`config.mk`:
```
export PLATFORM = asap7
export DESIGN_NAME = mem_port_arbiter_flat
export DESIGN_NICKNAME = d
export VERILOG_FILES = /design/src/rtl/mem_port_arbiter_pkg.sv /design/src/rtl/mem_port_arbiter_if.sv /design/src/rtl/mem_port_arbiter_starve_cnt.sv /design/src/rtl/mem_port_arbiter.sv /design/src/flat_wrapper.sv
export SDC_FILE = /design/constraint.sdc
export NUM_CORES = 1
export LEC_CHECK = 0
export BUFFER_PORTS_ARGS = -buffer_cell BUFx2_ASAP7_75t_R
export CAP_MARGIN = 10
export CORE_AREA = 0.5 0.5 9.2 9.4
export CORNER = BC
export DETAILED_ROUTE_END_ITERATION = 16
export DIE_AREA = 0 0 9.7 9.9
export PLACE_DENSITY = 0.68
export SYNTH_ARGS = -nofsm -noshare
export SYNTH_HDL_FRONTEND = slang
export SYNTH_HIERARCHICAL = 1
export SYNTH_MINIMUM_KEEP_SIZE = 0
export SYNTH_SLANG_ARGS = --single-unit
```
`constraint.sdc`:
```
# times in ps, capacitances in fF
create_clock -name clk -period 190 [get_ports clk]
set_input_delay 9.5 -clock clk [delete_from_list [all_inputs] [get_ports clk]]
set_output_delay 9.5 -clock clk [all_outputs]
set_load 2 [all_outputs]
```
`src/rtl/mem_port_arbiter_pkg.sv`:
```
// Shared types for the IF/MEM unified-memory port arbiter.
// Latency: n/a (types only). Backpressure: n/a.
// Arbiter state and response-owner encodings.
package common;

    typedef enum logic [1:0] {
        IDLE    = 2'd0,
        WAIT_IF = 2'd1,
        WAIT_DM = 2'd2
    } arb_state_t;

    typedef enum logic {
        OWN_IF = 1'b0,
        OWN_DM = 1'b1
    } arb_owner_t;

endpackage

```
`src/rtl/mem_port_arbiter_if.sv`:
```
// Bundle of fetch, data and memory-side signals around the port arbiter.
// Latency: n/a (wires only). Backpressure: req held until gnt on each requester side.
// slave = arbiter view, master = pipeline/memory environment view.
interface mem_port_arbiter_if #(
    parameter int ADDR_W = 32,
    parameter int DATA_W = 32
) ();
    logic                  if_req;
    logic [ADDR_W-1:0]     if_addr;
    logic                  if_gnt;
    logic                  if_rvalid;
    logic [DATA_W-1:0]     if_rdata;

    logic                  dm_req;
    logic                  dm_we;
    logic [DATA_W/8-1:0]   dm_be;
    logic [ADDR_W-1:0]     dm_addr;
    logic [DATA_W-1:0]     dm_wdata;
    logic                  dm_gnt;
    logic                  dm_rvalid;
    logic [DATA_W-1:0]     dm_rdata;

    logic                  mem_req;
    logic                  mem_we;
    logic [DATA_W/8-1:0]   mem_be;
    logic [ADDR_W-1:0]     mem_addr;
    logic [DATA_W-1:0]     mem_wdata;
    logic                  mem_rvalid;
    logic [DATA_W-1:0]     mem_rdata;

    logic                  busy;

    modport slave (
        input  if_req, if_addr,
        input  dm_req, dm_we, dm_be, dm_addr, dm_wdata,
        input  mem_rvalid, mem_rdata,
        output if_gnt, if_rvalid, if_rdata,
        output dm_gnt, dm_rvalid, dm_rdata,
        output mem_req, mem_we, mem_be, mem_addr, mem_wdata,
        output busy
    );

    modport master (
        output if_req, if_addr,
        output dm_req, dm_we, dm_be, dm_addr, dm_wdata,
        output mem_rvalid, mem_rdata,
        input  if_gnt, if_rvalid, if_rdata,
        input  dm_gnt, dm_rvalid, dm_rdata,
        input  mem_req, mem_we, mem_be, mem_addr, mem_wdata,
        input  busy
    );
endinterface

```
`src/rtl/mem_port_arbiter_starve_cnt.sv`:
```
// Fetch starvation guard: counts consecutive data grants while fetch waits.
// Latency: force_if is registered, valid the cycle after the STARVE_MAX-th data grant.
// Backpressure: none; clears on fetch grant or whenever fetch is not requesting.
module arb_starve_cnt #(
    parameter int STARVE_MAX = 4
) (
    input  logic clk,
    input  logic reset_n,
    input  logic if_req,
    input  logic if_gnt,
    input  logic dm_gnt,
    output logic force_if
);

    localparam int CW = $clog2(STARVE_MAX + 1);
    localparam logic [CW-1:0] CNT_MAX = CW'(STARVE_MAX);

    logic [CW-1:0] cnt_q;

    always_ff @(posedge clk or negedge reset_n) begin
        if (!reset_n) begin
            cnt_q <= '0;
        end else if (if_gnt || !if_req) begin
            cnt_q <= '0;
        end else if (dm_gnt && (cnt_q != CNT_MAX)) begin
            cnt_q <= cnt_q + 1'b1;
        end
    end

    assign force_if = (cnt_q == CNT_MAX);

endmodule

```
`src/rtl/mem_port_arbiter.sv`:
```
// Arbitrates IF fetch and MEM data requests onto one single-ported memory; ARB_STARVE_GUARD_EN adds a fetch starvation guard.
// Latency: grant and mem_* are combinational; owner rvalid arrives L cycles after grant, back-to-back at L=1.
// Backpressure: one transaction outstanding; a waiting requester holds req until its gnt.
module mem_port_arbiter
    import common::*;
#(
    parameter int ADDR_W     = 32,
    parameter int DATA_W     = 32,
    parameter int STARVE_MAX = 4
) (
    input  logic               clk,
    input  logic               reset_n,
    mem_port_arbiter_if.slave  bus
);

    if (STARVE_MAX < 1) begin : g_starve_max_chk
        $error("STARVE_MAX must be at least 1");
    end

    arb_state_t          state_q;
    arb_state_t          state_d;
    arb_owner_t          owner;
    logic                free;
    logic                force_if;
    logic                gnt_if;
    logic                gnt_dm;

    logic [ADDR_W-1:0]   sel_addr;
    logic                sel_we;
    logic [DATA_W/8-1:0] sel_be;
    logic [DATA_W-1:0]   sel_wdata;

    always_ff @(posedge clk or negedge reset_n) begin
        if (!reset_n) begin
            state_q <= IDLE;
        end else begin
            state_q <= state_d;
        end
    end

    // Port is free when idle or when the outstanding response lands this cycle;
    // reset_n gates it so nothing is granted while reset is held.
    assign free = reset_n && ((state_q == IDLE) || bus.mem_rvalid);

    always_comb begin
        gnt_dm  = 1'b0;
        gnt_if  = 1'b0;
        state_d = state_q;
        if (free) begin
            if (bus.dm_req && !(force_if && bus.if_req)) begin
                gnt_dm = 1'b1;
            end else if (bus.if_req) begin
                gnt_if = 1'b1;
            end
            if (gnt_dm) begin
                state_d = WAIT_DM;
            end else if (gnt_if) begin
                state_d = WAIT_IF;
            end else begin
                state_d = IDLE;
            end
        end
    end

    assign owner = gnt_dm ? OWN_DM : OWN_IF;

    always_comb begin
        sel_addr  = '0;
        sel_we    = 1'b0;
        sel_be    = '0;
        sel_wdata = '0;
        if (gnt_dm || gnt_if) begin
            case (owner)
                OWN_DM: begin
                    sel_addr = bus.dm_addr;
                    sel_we   = bus.dm_we;
                    // Reads present zero strobes/data so the memory never sees stale write payload.
                    if (bus.dm_we) begin
                        sel_be    = bus.dm_be;
                        sel_wdata = bus.dm_wdata;
                    end
                end
                OWN_IF: begin
                    sel_addr = bus.if_addr;
                end
                default: begin
                    sel_addr = '0;
                end
            endcase
        end
    end

`ifdef ARB_STARVE_GUARD_EN
    arb_starve_cnt #(
        .STARVE_MAX (STARVE_MAX)
    ) u_starve_cnt (
        .clk      (clk),
        .reset_n  (reset_n),
        .if_req   (bus.if_req),
        .if_gnt   (gnt_if),
        .dm_gnt   (gnt_dm),
        .force_if (force_if)
    );
`else
    assign force_if = 1'b0;
`endif

    assign bus.if_gnt    = gnt_if;
    assign bus.dm_gnt    = gnt_dm;
    assign bus.mem_req   = gnt_if || gnt_dm;
    assign bus.mem_we    = sel_we;
    assign bus.mem_be    = sel_be;
    assign bus.mem_addr  = sel_addr;
    assign bus.mem_wdata = sel_wdata;

    // A response seen in IDLE has no owner and is dropped here.
    assign bus.if_rvalid = bus.mem_rvalid && (state_q == WAIT_IF);
    assign bus.dm_rvalid = bus.mem_rvalid && (state_q == WAIT_DM);
    assign bus.if_rdata  = bus.mem_rdata;
    assign bus.dm_rdata  = bus.mem_rdata;

    assign bus.busy      = (state_q != IDLE);

endmodule

```
`src/flat_wrapper.sv`:
```
// flat-port wrapper written by rule: the top's interface ports become plain ports
module mem_port_arbiter_flat import common::*;
#(
    parameter int ADDR_W     = 32,
    parameter int DATA_W     = 32,
    parameter int STARVE_MAX = 4
)
  (clk, reset_n, bus_if_req, bus_if_addr, bus_dm_req, bus_dm_we, bus_dm_be, bus_dm_addr, bus_dm_wdata, bus_mem_rvalid, bus_mem_rdata, bus_if_gnt, bus_if_rvalid, bus_if_rdata, bus_dm_gnt, bus_dm_rvalid, bus_dm_rdata, bus_mem_req, bus_mem_we, bus_mem_be, bus_mem_addr, bus_mem_wdata, bus_busy);
  mem_port_arbiter_if #(.ADDR_W(ADDR_W), .DATA_W(DATA_W)) bus_i ();
  input  logic clk;
  input  logic reset_n;
  input wire logic [$bits(bus_i.if_req)-1:0] bus_if_req;
  input wire logic [$bits(bus_i.if_addr)-1:0] bus_if_addr;
  input wire logic [$bits(bus_i.dm_req)-1:0] bus_dm_req;
  input wire logic [$bits(bus_i.dm_we)-1:0] bus_dm_we;
  input wire logic [$bits(bus_i.dm_be)-1:0] bus_dm_be;
  input wire logic [$bits(bus_i.dm_addr)-1:0] bus_dm_addr;
  input wire logic [$bits(bus_i.dm_wdata)-1:0] bus_dm_wdata;
  input wire logic [$bits(bus_i.mem_rvalid)-1:0] bus_mem_rvalid;
  input wire logic [$bits(bus_i.mem_rdata)-1:0] bus_mem_rdata;
  output wire logic [$bits(bus_i.if_gnt)-1:0] bus_if_gnt;
  output wire logic [$bits(bus_i.if_rvalid)-1:0] bus_if_rvalid;
  output wire logic [$bits(bus_i.if_rdata)-1:0] bus_if_rdata;
  output wire logic [$bits(bus_i.dm_gnt)-1:0] bus_dm_gnt;
  output wire logic [$bits(bus_i.dm_rvalid)-1:0] bus_dm_rvalid;
  output wire logic [$bits(bus_i.dm_rdata)-1:0] bus_dm_rdata;
  output wire logic [$bits(bus_i.mem_req)-1:0] bus_mem_req;
  output wire logic [$bits(bus_i.mem_we)-1:0] bus_mem_we;
  output wire logic [$bits(bus_i.mem_be)-1:0] bus_mem_be;
  output wire logic [$bits(bus_i.mem_addr)-1:0] bus_mem_addr;
  output wire logic [$bits(bus_i.mem_wdata)-1:0] bus_mem_wdata;
  output wire logic [$bits(bus_i.busy)-1:0] bus_busy;
  assign bus_i.if_req = bus_if_req;
  assign bus_i.if_addr = bus_if_addr;
  assign bus_i.dm_req = bus_dm_req;
  assign bus_i.dm_we = bus_dm_we;
  assign bus_i.dm_be = bus_dm_be;
  assign bus_i.dm_addr = bus_dm_addr;
  assign bus_i.dm_wdata = bus_dm_wdata;
  assign bus_i.mem_rvalid = bus_mem_rvalid;
  assign bus_i.mem_rdata = bus_mem_rdata;
  assign bus_if_gnt = bus_i.if_gnt;
  assign bus_if_rvalid = bus_i.if_rvalid;
  assign bus_if_rdata = bus_i.if_rdata;
  assign bus_dm_gnt = bus_i.dm_gnt;
  assign bus_dm_rvalid = bus_i.dm_rvalid;
  assign bus_dm_rdata = bus_i.dm_rdata;
  assign bus_mem_req = bus_i.mem_req;
  assign bus_mem_we = bus_i.mem_we;
  assign bus_mem_be = bus_i.mem_be;
  assign bus_mem_addr = bus_i.mem_addr;
  assign bus_mem_wdata = bus_i.mem_wdata;
  assign bus_busy = bus_i.busy;
  mem_port_arbiter #(.ADDR_W(ADDR_W), .DATA_W(DATA_W), .STARVE_MAX(STARVE_MAX)) u_core (.clk(clk), .reset_n(reset_n), .bus(bus_i));
endmodule
```
## Word level (Yosys, flattened, before mapping)

Cells that the tools add are included.
Widths: inputs -> output; s select.

| cells by class | value |
|---|---|
| mux-type cells | 20 |
| equal/unequal tests | 2 |
| bitwise operators | 1 |
| reductions and logical operators | 7 |

Operators by type and width:

| operator | count |
|---|---|
| $mux 32 | 4 |
| $pmux 32 s2 | 1 |
| $mux 4 | 3 |
| $mux 1 | 11 |
| $logic_and 1x1->1 | 3 |
| $eq 2x1->1 const B | 1 |
| $eq 2x2->1 const B | 1 |
| $logic_not 2->1 | 1 |
| $logic_or 1x1->1 | 2 |
| $mux 2 | 1 |
| $reduce_bool 2->1 | 1 |
| $not 1->1 | 1 |

| word-level totals | value |
|---|---|
| input bits | 138 |
| word-level logic and storage cells | 31 |
| bits in registers | 2 |
| output and inout port bits | 139 |

## Longest topological paths before layout

Gate-level depths: netlist of the first run.

| depth | value |
|---|---|
| depth in word-level cells | 9 |
| depth in mapped cells | 5 |
| gate-level depth less buffers | 3 |

## Worst setup path after synthesis of the first run

No wires, ideal clock.

| path | value |
|---|---|
| path kind | register to output |
| start | reg u_core.state_q[1] |
| end | out bus_mem_addr[23] |
| buffers on the path | 1 |
| cell stages (with the launch flop) | 5 |
| arrival | 145.9 ps |
| path slack | 34.6 ps |
| required time | 180.5 ps |
| cells stage by stage | DFFASRHQNx1 > AO21x2 > AND4x2 > BUFx6f > AO32x2 |

| between the ends | value |
|---|---|
| elaborated cells on any way between the ends | 10 |
| those cells by class | mux (5); bitwise (1); reduce/logical (4) |

RTL lines:

| item | RTL line | text |
|---|---|---|
| start: declaration | mem_port_arbiter.sv:20 | `arb_state_t state_q;` |
| start signal: assignment | mem_port_arbiter.sv:37 | `state_q <= state_d;` |
| $logic_not 2->1 | mem_port_arbiter.sv:43 | `assign free = reset_n && ((state_q == IDLE) \|\| bus.mem_rvalid);` |
| $logic_or 1x1->1 | mem_port_arbiter.sv:43 |  |
| $logic_and 1x1->1 | mem_port_arbiter.sv:43 |  |
| $mux 1 | mem_port_arbiter.sv:49 | `if (free) begin` |
| net bus_if_gnt | flat_wrapper.sv:21 | `output wire logic [$bits(bus_i.if_gnt)-1:0] bus_if_gnt;` |
| $logic_or 1x1->1 | mem_port_arbiter.sv:72 | `if (gnt_dm \|\| gnt_if) begin` |
| $mux 32 | mem_port_arbiter.sv:72 |  |
| end: declaration | flat_wrapper.sv:30 | `output wire logic [$bits(bus_i.mem_addr)-1:0] bus_mem_addr;` |

The timed path passes the listed nets, and every way through them passes these cells.

## Final worst setup path of the first run

| path | value |
|---|---|
| start | reg u_core.state_q[0] |
| end | out bus_mem_addr[26] |

| between the ends | value |
|---|---|
| longest elaborated chain between the ends | 8 |
| elaborated cells on any way between the ends | 10 |
| those cells by class | mux (5); bitwise (1); reduce/logical (4) |

Ends and longest elaborated chain:

| item | RTL line | text |
|---|---|---|
| $logic_not 2->1 * | mem_port_arbiter.sv:43 |  |
| $logic_or 1x1->1 * | mem_port_arbiter.sv:43 |  |
| $logic_and 1x1->1 * | mem_port_arbiter.sv:43 |  |
| $mux 1 | mem_port_arbiter.sv:49 |  |
| $mux 1 | mem_port_arbiter.sv:65 | `assign owner = gnt_dm ? OWN_DM : OWN_IF;` |
| $not 1->1 | mem_port_arbiter.sv:73 | `case (owner)` |
| $pmux 32 s2 | mem_port_arbiter.sv:73 |  |
| $mux 32 * | mem_port_arbiter.sv:72 |  |

Mark *: on every way between the ends. The rest lies on a longest branch, timed or not.

==> summary.txt, run 1 <==
H-tree lvl count: 1
Endpoints failing hold: 0
Max Clock Skew: 0.492 ps
Final setup fails: 0
Post-Synthesis Cell Area: 15.2 um^2
WL final: 615 um
Worst-skew pair later-pin latency: 24 ps
RSZ-0062 raised after global routing: true
Initial drt markers: 31
Crit-path leading delay family: compound AO/OA/AOI/OAI gates
FF+latch count, synth: 2
Status: finished, final reports clean
Bufs and invs on worst path: 1
Shortest period the worst path allows: 185 ps
Die width: 9.70 um
Max-Cap Viols: 0
TritonCTS clock tree: done
Largest regs: u_core/state_q (2)
Port buffer count: 180
Slowest-stage cell, CP: DFFASRHQNx1
P_leak: 16.8 nW
Crit-path max FO: 33
Number of diodes: 0
Worst-path clk slew: 5 ps
Routed vias/inst: 5.91
Max Slew Vio Count: 0
Routability cong.: 0.546
Max stage delay on crit path: 41 ps
Design area: 25.6 um^2
Overall Global Routing Usage: 0.0724
Commonest non-fill, non-tap cell in the layout: BUFx2
Largest Register: u_core/state_q
M4 routed WL: 109 um
Synth Instances: 164
Crit share post-route: 0.976
First-pass GRT wire length: 919 um
CTS max path bufs: 2
Distinct cell type count after synthesis: 16
Critical path arrival: 176 ps
Drt wl/cell: 1.79 um
Die ar.: 96.0 um^2
Hold Crit Class: input pin to asynchronous set/reset pin
Die height: 9.90 um
Yosys Warn Count: 33
CP cell instances: AO21x2 -> AND2x4 -> AO32x2 -> BUFx2
Core area: 74.6 um^2
I/O Pins: 277
Routed Antenna Nets: 0
Layout overhead on the synthesized area: 68.2%
PD cells: 8170 nW/um^2
Seq/Total Area, Yosys: 0.0498
CTS Buf Count: 3
Syn avg cell area: 0.0928 um^2
DRC: 0
Routed wl M3: 240 um
Fmax: 5390 MHz
Slew @ Worst Pin: 51.9 ps
Vias: 2,026
GR Overflow Total: 0
DRT Pass-1 Iters: 2
WL M2: 184 um
Row count: 32
Share of cells above drive strength 1: 0.864
Worst slew margin: 0.838
Clock Tree Root: BUFx2
CP Data Required Time: 181 ps
Max reg flops: 2
Kind of critical path: register to output port
Sink Count: 2
DP HPWL: 519 um
Largest net degree at the start of global routing: 38
Placed Area: 24.7 um^2
Max VDD drop: 1.22 mV
Layout Cells excl Fill: 343
Nets: 419
Inst Count DP: 337
Commonest cells after routing, fill and taps aside: BUFx2, AND2x2, AO32x1
Crit end category: output port
Post-CTS setup buffer count: 0
Vias in the first global route: 2,045
Initial Util: 0.204
CP Launch Type: register
metal layers:
layer / share of wire / vias to the layer above / GRT usage
M4: 0.18 / 129 / 0.0526
M6: 0.018 / 0 / 0.0172
M7: 0 / - / 0
M5: 0.11 / 53 / 0.0418
M1: - / 745 / -
M2: 0.30 / 875 / 0.126
M3: 0.39 / 224 / 0.128
worst min-delay path, stage by stage:
cell,delay (ps)
BUFx2,10
BUFx2,17
BUFx2,16
Yosys cell counts:
cell         count  area share
OA21x2           1      0.0067
AND4x2           2       0.015
AO21x2           1      0.0067
DFFASRHQNx1      2       0.050
AND2x2          37        0.21
TIEHIx1          1      0.0029
BUFx6f           5       0.048
NAND2x1          2       0.011
BUFx2           70        0.34
INVx1            3      0.0086
AND3x1           3       0.017
BUFx3            1      0.0057
AO32x2           8       0.069
AO21x1           2       0.011
BUFx4f           2       0.015
AO32x1          24        0.18
through the flow:
stage	total power, mW	hold slack, ps	TNS [ps]	worst slack, ps	util
floorplan	0.137	-7.40	0	34.6	-
global placement	0.175	11.4	0	23.0	0.331
detailed placement	0.176	11.8	0	20.9	0.331
CTS	0.208	8.76	0	0.724	0.337
global route	0.219	8.61	-1.25	-0.472	0.343
finish	0.209	9.15	0	4.58	0.343
kinds of logic after synthesis:
group | synth area share
AO/OA/AOI/OAI | 0.278
other | 0.00287
buffers and inverters | 0.413
flip-flops | 0.0498
AND/OR/NAND/NOR | 0.257
final cells by class:
type                    instances  area [um^2]
multi-input cells              80         8.37
clock buffers                   3        0.219
well taps                      64         1.87
flip-flops and latches          2        0.758
repair buffers                189         14.2
fillers                       410         49.0
tie cells                       2       0.0875
inverters                       3        0.131
worst paths after layout:
check                             startpoint           endpoint  slack, ps  cells after the start
min reg2reg                u_core/state_q[1]  u_core/state_q[1]         65                      3
max in group asynchronous            reset_n  u_core/state_q[1]        167                      3
max                        u_core/state_q[0]   bus_mem_addr[26]          5                      4
min in group clk              bus_mem_rvalid  u_core/state_q[1]         10                      3
max reg2reg                u_core/state_q[1]  u_core/state_q[0]         50                      4
min                                  reset_n  u_core/state_q[0]          9                      3
power breakdown:
part,internal (mW),switching (mW)
Sequential,0.0161,0.00139
Combinational,0.0949,0.0679
Clock,0.0206,0.00838
Total,0.132,0.0776
what timing repair did:
item,4_1_cts,5_1_grt
gates resized for setup,2,8
hold endpoints to repair,2,0
hold buffers,2,0
gates cloned,0,1
pin swaps,0,11
setup endpoints to repair,27,49
Note: power is estimated with default switching activity, not from simulation.
==> run 2: changes to the inputs <==
- ABC_AREA: unset -> 1
- CORE_AREA: 0.5 0.5 9.2 9.4 -> unset
- CORE_ASPECT_RATIO: unset -> 1.5
- CORE_MARGIN: unset -> 0.5
- CORE_UTILIZATION: unset -> 31
- DIE_AREA: 0 0 9.7 9.9 -> unset
- PLACE_DENSITY: 0.68 -> 0.77
==> run 2 against run 1 <==
The run now ends with negative setup slack unresolved. Synthesized cell count increased by 51%. First-iteration DRC count rose by 13%. Sequential power grew 13%. Routed wire length up 17%. Via count up 33%. Maximum frequency decreased by 11%. Non-clock buffer count is 13 higher. Clock skew fell by 0.19 ps. Final area grew 49%. Largest power group unchanged.
==> summary.txt, run 2 <==
Status: complete, but fails checks (was finished, final reports clean)
Clock group share of total power: 0.126 (was 0.138)
Max Clock Skew: 0.299 ps (was 0.492 ps)
Slew @ Worst Pin: 87.6 ps (was 51.9 ps)
Overall Global Routing Usage: 0.0840 (was 0.0724)
Stages on worst setup path: 6 (was 4)
Routability cong.: 0.567 (was 0.546)
Fmax: 4820 MHz (was 5390 MHz)
Nets: 501 (was 419)
Die height: 12.2 um (was 9.90 um)
Largest net degree at the start of global routing: 39 (was 38)
GR Overflow Total: 0 (unchanged)
Total Power: 366 uW (was 209 uW)
Crit share post-route: 1.09 (was 0.976)
Largest Register: u_core/state_q (unchanged)
Crit-path leading delay family: flip-flops (was compound AO/OA/AOI/OAI gates)
Cells on worst reg2reg path: 6 (was 4)
Inst Count DP: 432 (was 337)
# fillers: 471 (was 410)
Share of cells above drive strength 1: 0.582 (was 0.864)
Max Slew Vio Count: 0 (unchanged)
Routed vias/inst: 6.06 (was 5.91)
Hold_ws: 7.58 ps (was 9.15 ps)
Port buffer count: 180 (unchanged)
Placed Area: 35.9 um^2 (was 24.7 um^2)
CP cell instances: NAND2x2 -> AOI21x1 -> BUFx10 -> NAND3x1 -> AOI21x1 -> BUFx3 (was AO21x2 -> AND2x4 -> AO32x2 -> BUFx2)
Yosys top cell area share: 0.238 (was 0.335)
Failing checks: negative setup slack
Worst-skew pair later-pin latency: 32 ps (was 24 ps)
Flop pwr share: 0.054 (was 0.084)
Slowest-stage cell, CP: DFFASRHQNx1 (unchanged)
Final setup fails: 71 (was 0)
Synth Instances: 248 (was 164)
Vias: 2,686 (was 2,026)
Worst slew margin: 0.726 (was 0.838)
Initial Util: 0.314 (was 0.204)
FF+latch count, synth: 2 (unchanged)
Commonest non-fill, non-tap cell in the layout: BUFx2 (unchanged)
Commonest cells after routing, fill and taps aside: BUFx2, BUFx3, AND4x1 (was BUFx2, AND2x2, AO32x1)
Layout overhead on the synthesized area: 48.0% (was 68.2%)
Syn avg cell area: 0.104 um^2 (was 0.0928 um^2)
PD cells: 9610 nW/um^2 (was 8170 nW/um^2)
Worst-path clk slew: 7 ps (was 5 ps)
Synth top area cells: BUFx2, NAND3x1, OAI21x1 (was BUFx2, AND2x2, AO32x1)
Distinct cell type count after synthesis: 16 (unchanged)
Max reg flops: 2 (unchanged)
Top_reg_cell synth: DFFASRHQNx1 (unchanged)
Max stage delay on crit path: 49 ps (was 41 ps)
Max-Cap Viols: 0 (unchanged)
CTS max path bufs: 2 (unchanged)
Internal Power: 189 uW (was 132 uW)
Setup TNS Final: -758 ps (was 0 ps)
Crit end category: output port (unchanged)
Routed Antenna Nets: 0 (unchanged)
DRC: 0 (unchanged)
CTS Buf Count: 3 (unchanged)
Row count: 41 (was 32)
Die width: 8.44 um (was 9.70 um)
DRT Pass-1 Iters: 2 (unchanged)
Shortest period the worst path allows: 208 ps (was 185 ps)
Switching power: 177 uW (was 77.6 uW)
Number of diodes: 0 (unchanged)
Drt wl/cell: 1.63 um (was 1.79 um)
I/O Pins: 277 (unchanged)
Sink Count: 2 (unchanged)
WL final: 721 um (was 615 um)
CP Data Required Time: 181 ps (about the same)
Critical Path Most Common Cell: AOI21x1
Synth area leader: BUFx2 (unchanged)
Hold Crit Class: input pin to asynchronous set/reset pin (unchanged)
First-pass GRT wire length: 1.14 mm (was 919 um)
CP Launch Type: register (unchanged)
Die ar.: 103 um^2 (was 96.0 um^2)
Setup WS post-layout: -17.6 ps (was 4.58 ps)
Max VDD drop: 2.38 mV (was 1.22 mV)
Synth top cells by count: BUFx2, AND4x1, OAI21x1, AOI21x1, NAND3x1 (was BUFx2, AND2x2, AO32x1, AO32x2, BUFx6f)
Initial drt markers: 35 (was 31)
FFs w/ async S/R, synth: 1.00 (unchanged)
Bufs and invs on worst path: 2 (was 1)
Clock Tree Root: BUFx4 (was BUFx2)
Layout Cells excl Fill: 443 (was 343)
Seq/Total Area, Yosys: 0.0294 (was 0.0498)
Part of the power in combinational logic: 0.820 (was 0.778)
Yosys Warn Count: 33 (unchanged)
Endpoints failing hold: 0 (unchanged)
Critical path arrival: 198 ps (was 176 ps)
Design area: 38.1 um^2 (was 25.6 um^2)
Post-Synthesis Cell Area: 25.7 um^2 (was 15.2 um^2)
Count leader, synth: BUFx2 (unchanged)
DP HPWL: 596 um (was 519 um)
Vias in the first global route: 2,859 (was 2,045)
P_leak: 22.4 nW (was 16.8 nW)
Largest regs: u_core/state_q (2) (unchanged)
RSZ-0062 raised after global routing: true (unchanged)
H-tree lvl count: 1 (unchanged)
TritonCTS clock tree: done (unchanged)
Crit-path max FO: 21 (was 33)
Sw frac: 0.483 (was 0.371)
Kind of critical path: register to output port (unchanged)
Core area: 81.9 um^2 (was 74.6 um^2)
## run 2: cell count changes after synthesis, sizes merged, moves of 4 or more
cell and delta:
AND4 +34, OAI21 +35, AO32 -32, AND2 -36
AOI21 +33, NAND3 +32, BUF +15, INV +4
## run 2: worst min-delay path: cells and delay by family
family,cells,cell delay [ps]
buf+inv,4,50
## run 2: metal layers
metal | vias up | wire length [um] | GRT usage
M1 | 1042 | - | -
M3 | 225 | 368 | 0.187
M2 | 1253 | 194 | 0.138
M5 | 15 | 74 | 0.0540
M4 | 151 | 81 | 0.0242
M7 | - | 0 | 0
M6 | 0 | 2 | 0.00401
## run 2: path summary, 6_finish.rpt
check | startpoint | to | slack, ps
hold reg to reg | u_core/state_q[1] | u_core/state_q[1] | 58
setup / recovery | u_core/state_q[0] | bus_mem_addr[17] | -18
setup reg to reg | u_core/state_q[1] | u_core/state_q[1] | 30
max in group asynchronous | reset_n | u_core/state_q[0] | 170
min in group clk | bus_if_req | u_core/state_q[0] | 11
hold / removal | reset_n | u_core/state_q[1] | 8
## run 2: kinds of logic (layout without fill, tap and decap cells)
kind of cell	Yosys count	count (layout)	share of synthesized area
AOI/OAI and AO/OA	69	69	0.314
buffers and inverters	100	212	0.284
DFF	2	2	0.0294
other	1	2	0.00170
and+or+nand+nor	76	76	0.371
## run 2: power by group through the flow
| stage | registers, mW | logic [mW] | clock network [mW] |
|---|---|---|---|
| finish | 0.0197 | 0.301 | 0.0461 |
| global route | 0.0201 | 0.313 | 0.0491 |
| CTS | 0.0197 | 0.300 | 0.0465 |
| detailed placement | 0.0207 | 0.276 | 0 |
| global placement | 0.0205 | 0.274 | 0 |
| floorplan | 0.0213 | 0.213 | 0 |
## run 2: cell type report
cell class	count	area (um^2)	area share
multi-input cells	145	17.9	0.470
flip-flops and latches	2	0.758	0.0199
inverters	7	0.321	0.00842
well taps	82	2.39	0.0627
repair buffers	202	16.3	0.429
clock buffers	3	0.306	0.00803
tie cells	2	0.0875	0.00230
## run 2: repair_timing
item | 4_1_cts | 5_1_grt
hold buffers | 4 | 0
gates resized for setup | 42 | 9
endpoints found under the setup margin | 71 | 72
cloned | 2 | 0
pin swaps | 1 | 0
setup buffers | 2 | 0
hold endpoints to repair | 3 | 0
## run 2: metrics by stage
| step | util | worst slack [ps] |
|---|---|---|
| CTS | 0.461 | -15.0 |
| global placement | 0.438 | 12.1 |
| floorplan | - | 23.2 |
| finish | 0.465 | -17.6 |
| global route | 0.465 | -24.7 |
| detailed placement | 0.438 | 6.52 |
==> run 3: changes to the inputs <==
==> constraint.sdc (replaced) <==
# times in ps, capacitances in fF
create_clock -name clk -period 190 [get_ports clk]
set_input_delay 38 -clock clk [delete_from_list [all_inputs] [get_ports clk]]
set_output_delay 38 -clock clk [all_outputs]
set_load 2 [all_outputs]
==> run 3 against run 2 <==
Combinational power rose by 21%. Sequential power fell by 4%. Utilization rose by 4.8 points. Maximum frequency is 11% lower. First-iteration DRC count fell by 17%. Setup slack worse by 26 ps. The run still ends with negative setup slack unresolved.
==> summary.txt, run 3 (synthesis results as in run 2) <==
Worst slew margin: 0.715 (was 0.726)
Vias in the first global route: 2,994 (was 2,859)
Initial Util: 0.314 (unchanged)
TritonCTS clock tree: done (unchanged)
Crit end category: output port (unchanged)
Worst-path clk slew: 7 ps (about the same)
Routability cong.: 0.565 (was 0.567)
Internal Power: 239 uW (was 189 uW)
Switching power: 190 uW (was 177 uW)
Slew @ Worst Pin: 91.3 ps (was 87.6 ps)
Hold Crit Class: input pin to asynchronous set/reset pin (unchanged)
Max VDD drop: 3.11 mV (was 2.38 mV)
Total Power: 430 uW (was 366 uW)
FF-to-FF End: u_core/state_q[1] (unchanged)
Critical path arrival: 196 ps (was 198 ps)
Clock Tree Root: BUFx4 (unchanged)
Sink Count: 2 (unchanged)
Largest net degree at the start of global routing: 43 (was 39)
Largest Register: u_core/state_q (unchanged)
Crit share post-route: 1.23 (was 1.09)
Die height: 12.2 um (unchanged)
H-tree lvl count: 1 (unchanged)
Worst-skew pair later-pin latency: 32 ps (about the same)
Reg-to-Reg Start: u_core/state_q[1] (unchanged)
PD cells: 10,200 nW/um^2 (was 9610 nW/um^2)
Vias: 2,825 (was 2,686)
Die ar.: 103 um^2 (unchanged)
I/O Pins: 277 (unchanged)
Flop pwr share: 0.044 (was 0.054)
RSZ-0062 raised after global routing: true (unchanged)
Kind of critical path: register to output port (unchanged)
Post-CTS Hold Fix Bufs: 0 (was 4)
DP HPWL: 676 um (was 596 um)
CP Data Required Time: 152 ps (was 181 ps)
Max reg flops: 2 (unchanged)
Status: complete, but fails checks (unchanged)
Crit-path max FO: 5 (was 21)
Largest regs: u_core/state_q (2) (unchanged)
Max-Cap Viols: 0 (unchanged)
Routed vias/inst: 6.10 (was 6.06)
Port buffer count: 180 (unchanged)
Commonest non-fill, non-tap cell in the layout: BUFx2 (unchanged)
Row count: 41 (unchanged)
Endpoints failing hold: 0 (unchanged)
Inst Count DP: 446 (was 432)
GR Overflow Total: 0 (unchanged)
Routed Antenna Nets: 0 (unchanged)
CTS max path bufs: 2 (unchanged)
Core area: 81.9 um^2 (unchanged)
Max Slew Vio Count: 0 (unchanged)
WL final: 835 um (was 721 um)
Sw frac: 0.443 (was 0.483)
Failing checks: negative setup slack (unchanged)
DRC: 0 (unchanged)
Die width: 8.44 um (unchanged)
Final setup fails: 72 (was 71)
Nets: 521 (was 501)
Cells on worst reg2reg path: 8 (was 6)
Commonest cells after routing, fill and taps aside: BUFx2, BUFx3, AND4x1 (unchanged)
Max Clock Skew: 0.317 ps (was 0.299 ps)
Initial drt markers: 29 (was 35)
DRT Pass-1 Iters: 3 (was 2)
Share of cells above drive strength 1: 0.606 (was 0.582)
Clock group share of total power: 0.106 (was 0.126)
CP Launch Type: register (unchanged)
Reg-to-reg slack, setup: 24 ps (was 30 ps)
Layout overhead on the synthesized area: 63.2% (was 48.0%)
Drt wl/cell: 1.80 um (was 1.63 um)
Shortest period the worst path allows: 234 ps (was 208 ps)
First-pass GRT wire length: 1.26 mm (was 1.14 mm)
Part of the power in combinational logic: 0.850 (was 0.820)
Setup WS post-layout: -43.9 ps (was -17.6 ps)
Fmax: 4280 MHz (was 4820 MHz)
CTS Buf Count: 3 (unchanged)
Layout Cells excl Fill: 463 (was 443)
P_leak: 26.9 nW (was 22.4 nW)
Overall Global Routing Usage: 0.0949 (was 0.0840)
Number of diodes: 0 (unchanged)
[run 3: cell count changes in the layout (fill, tap and decap cells not counted), moves of 2 or more]
cell     previous run  this run
BUFx3              43        90
BUFx2             149       106
BUFx6f              5        21
BUFx10              3         0
BUFx12f             1         3
BUFx24              0         2
NAND2x1             2         0
NAND2x2             1         3
NAND3x1            30        32
NAND3x2             2         0
[run 3: through the flow]
step / instance area (um^2) / hold WS [ps] / setup WS, ps / TNS [ps] / utilization
2_1_floorplan: 25.9 / 21.1 / -1.89 / -84.6 / -
3_3_place_gp: 38.2 / 44.2 / -10.7 / -237 / 0.466
3_5_place_dp: 38.2 / 44.3 / -12.3 / -330 / 0.466
4_1_cts: 41.5 / 10.6 / -45.2 / -2600 / 0.507
5_1_grt: 42.0 / 10.8 / -50.9 / -2945 / 0.513
6_report: 42.0 / 11.0 / -43.9 / -2508 / 0.513
[run 3: final cells by class]
class | count | area (um^2)
tap | 82 | 2.39
timing repair buffer | 222 | 20.3
sequential | 2 | 0.758
tie | 2 | 0.0875
inverter | 7 | 0.335
clock buffer | 3 | 0.306
fill | 422 | 39.9
multi-input combinational | 145 | 17.8
[run 3: power groups by stage]
stage / Combinational, mW / Clock [mW] / Sequential [mW]
2_1_floorplan: 0.216 / 0 / 0.0213
3_3_place_gp: 0.305 / 0 / 0.0196
3_5_place_dp: 0.308 / 0 / 0.0198
4_1_cts: 0.359 / 0.0460 / 0.0189
5_1_grt: 0.379 / 0.0473 / 0.0191
6_report: 0.365 / 0.0454 / 0.0189
[run 3: worst max-delay path, cell delays in order (launching register included)]
cell and delay, ps:
DFFASRHQNx1 47, NAND2x2 9, AOI21x1 16, BUFx3 17, OAI21x1 19, BUFx3 27, AOI21x1 11, BUFx3 15
[run 3: worst max-delay path by stage]
stage	slack, ps	from	endpoint	cells past startpoint
global route	-51	u_core/state_q[1]	bus_mem_addr[27]	7
detailed placement	-12	u_core/state_q[1]	bus_mem_addr[1]	7
finish	-44	u_core/state_q[1]	bus_mem_addr[27]	7
floorplan	-2	u_core/state_q[1]	bus_mem_wdata[24]	5
global placement	-11	u_core/state_q[1]	bus_mem_addr[6]	7
CTS	-45	u_core/state_q[1]	bus_mem_addr[0]	7
[run 3: per-layer routing]
| metal | global-route usage | wire, um | vias up | share of wire |
|---|---|---|---|---|
| M7 | 0 | 0 | - | 0 |
| M6 | 0.00201 | 0 | 0 | 0 |
| M5 | 0.0630 | 94 | 10 | 0.11 |
| M4 | 0.0351 | 109 | 145 | 0.13 |
| M3 | 0.207 | 405 | 245 | 0.49 |
| M2 | 0.155 | 224 | 1341 | 0.27 |
| M1 | - | - | 1084 | - |
[run 3: repair_timing]
item                                    4_1_cts  5_1_grt
resized for setup                            76       34
endpoints found under the hold margin         0        0
cloned                                        6        3
pin swaps                                     8        1
setup buffers                                 7        1
endpoints found under the setup margin       72       74
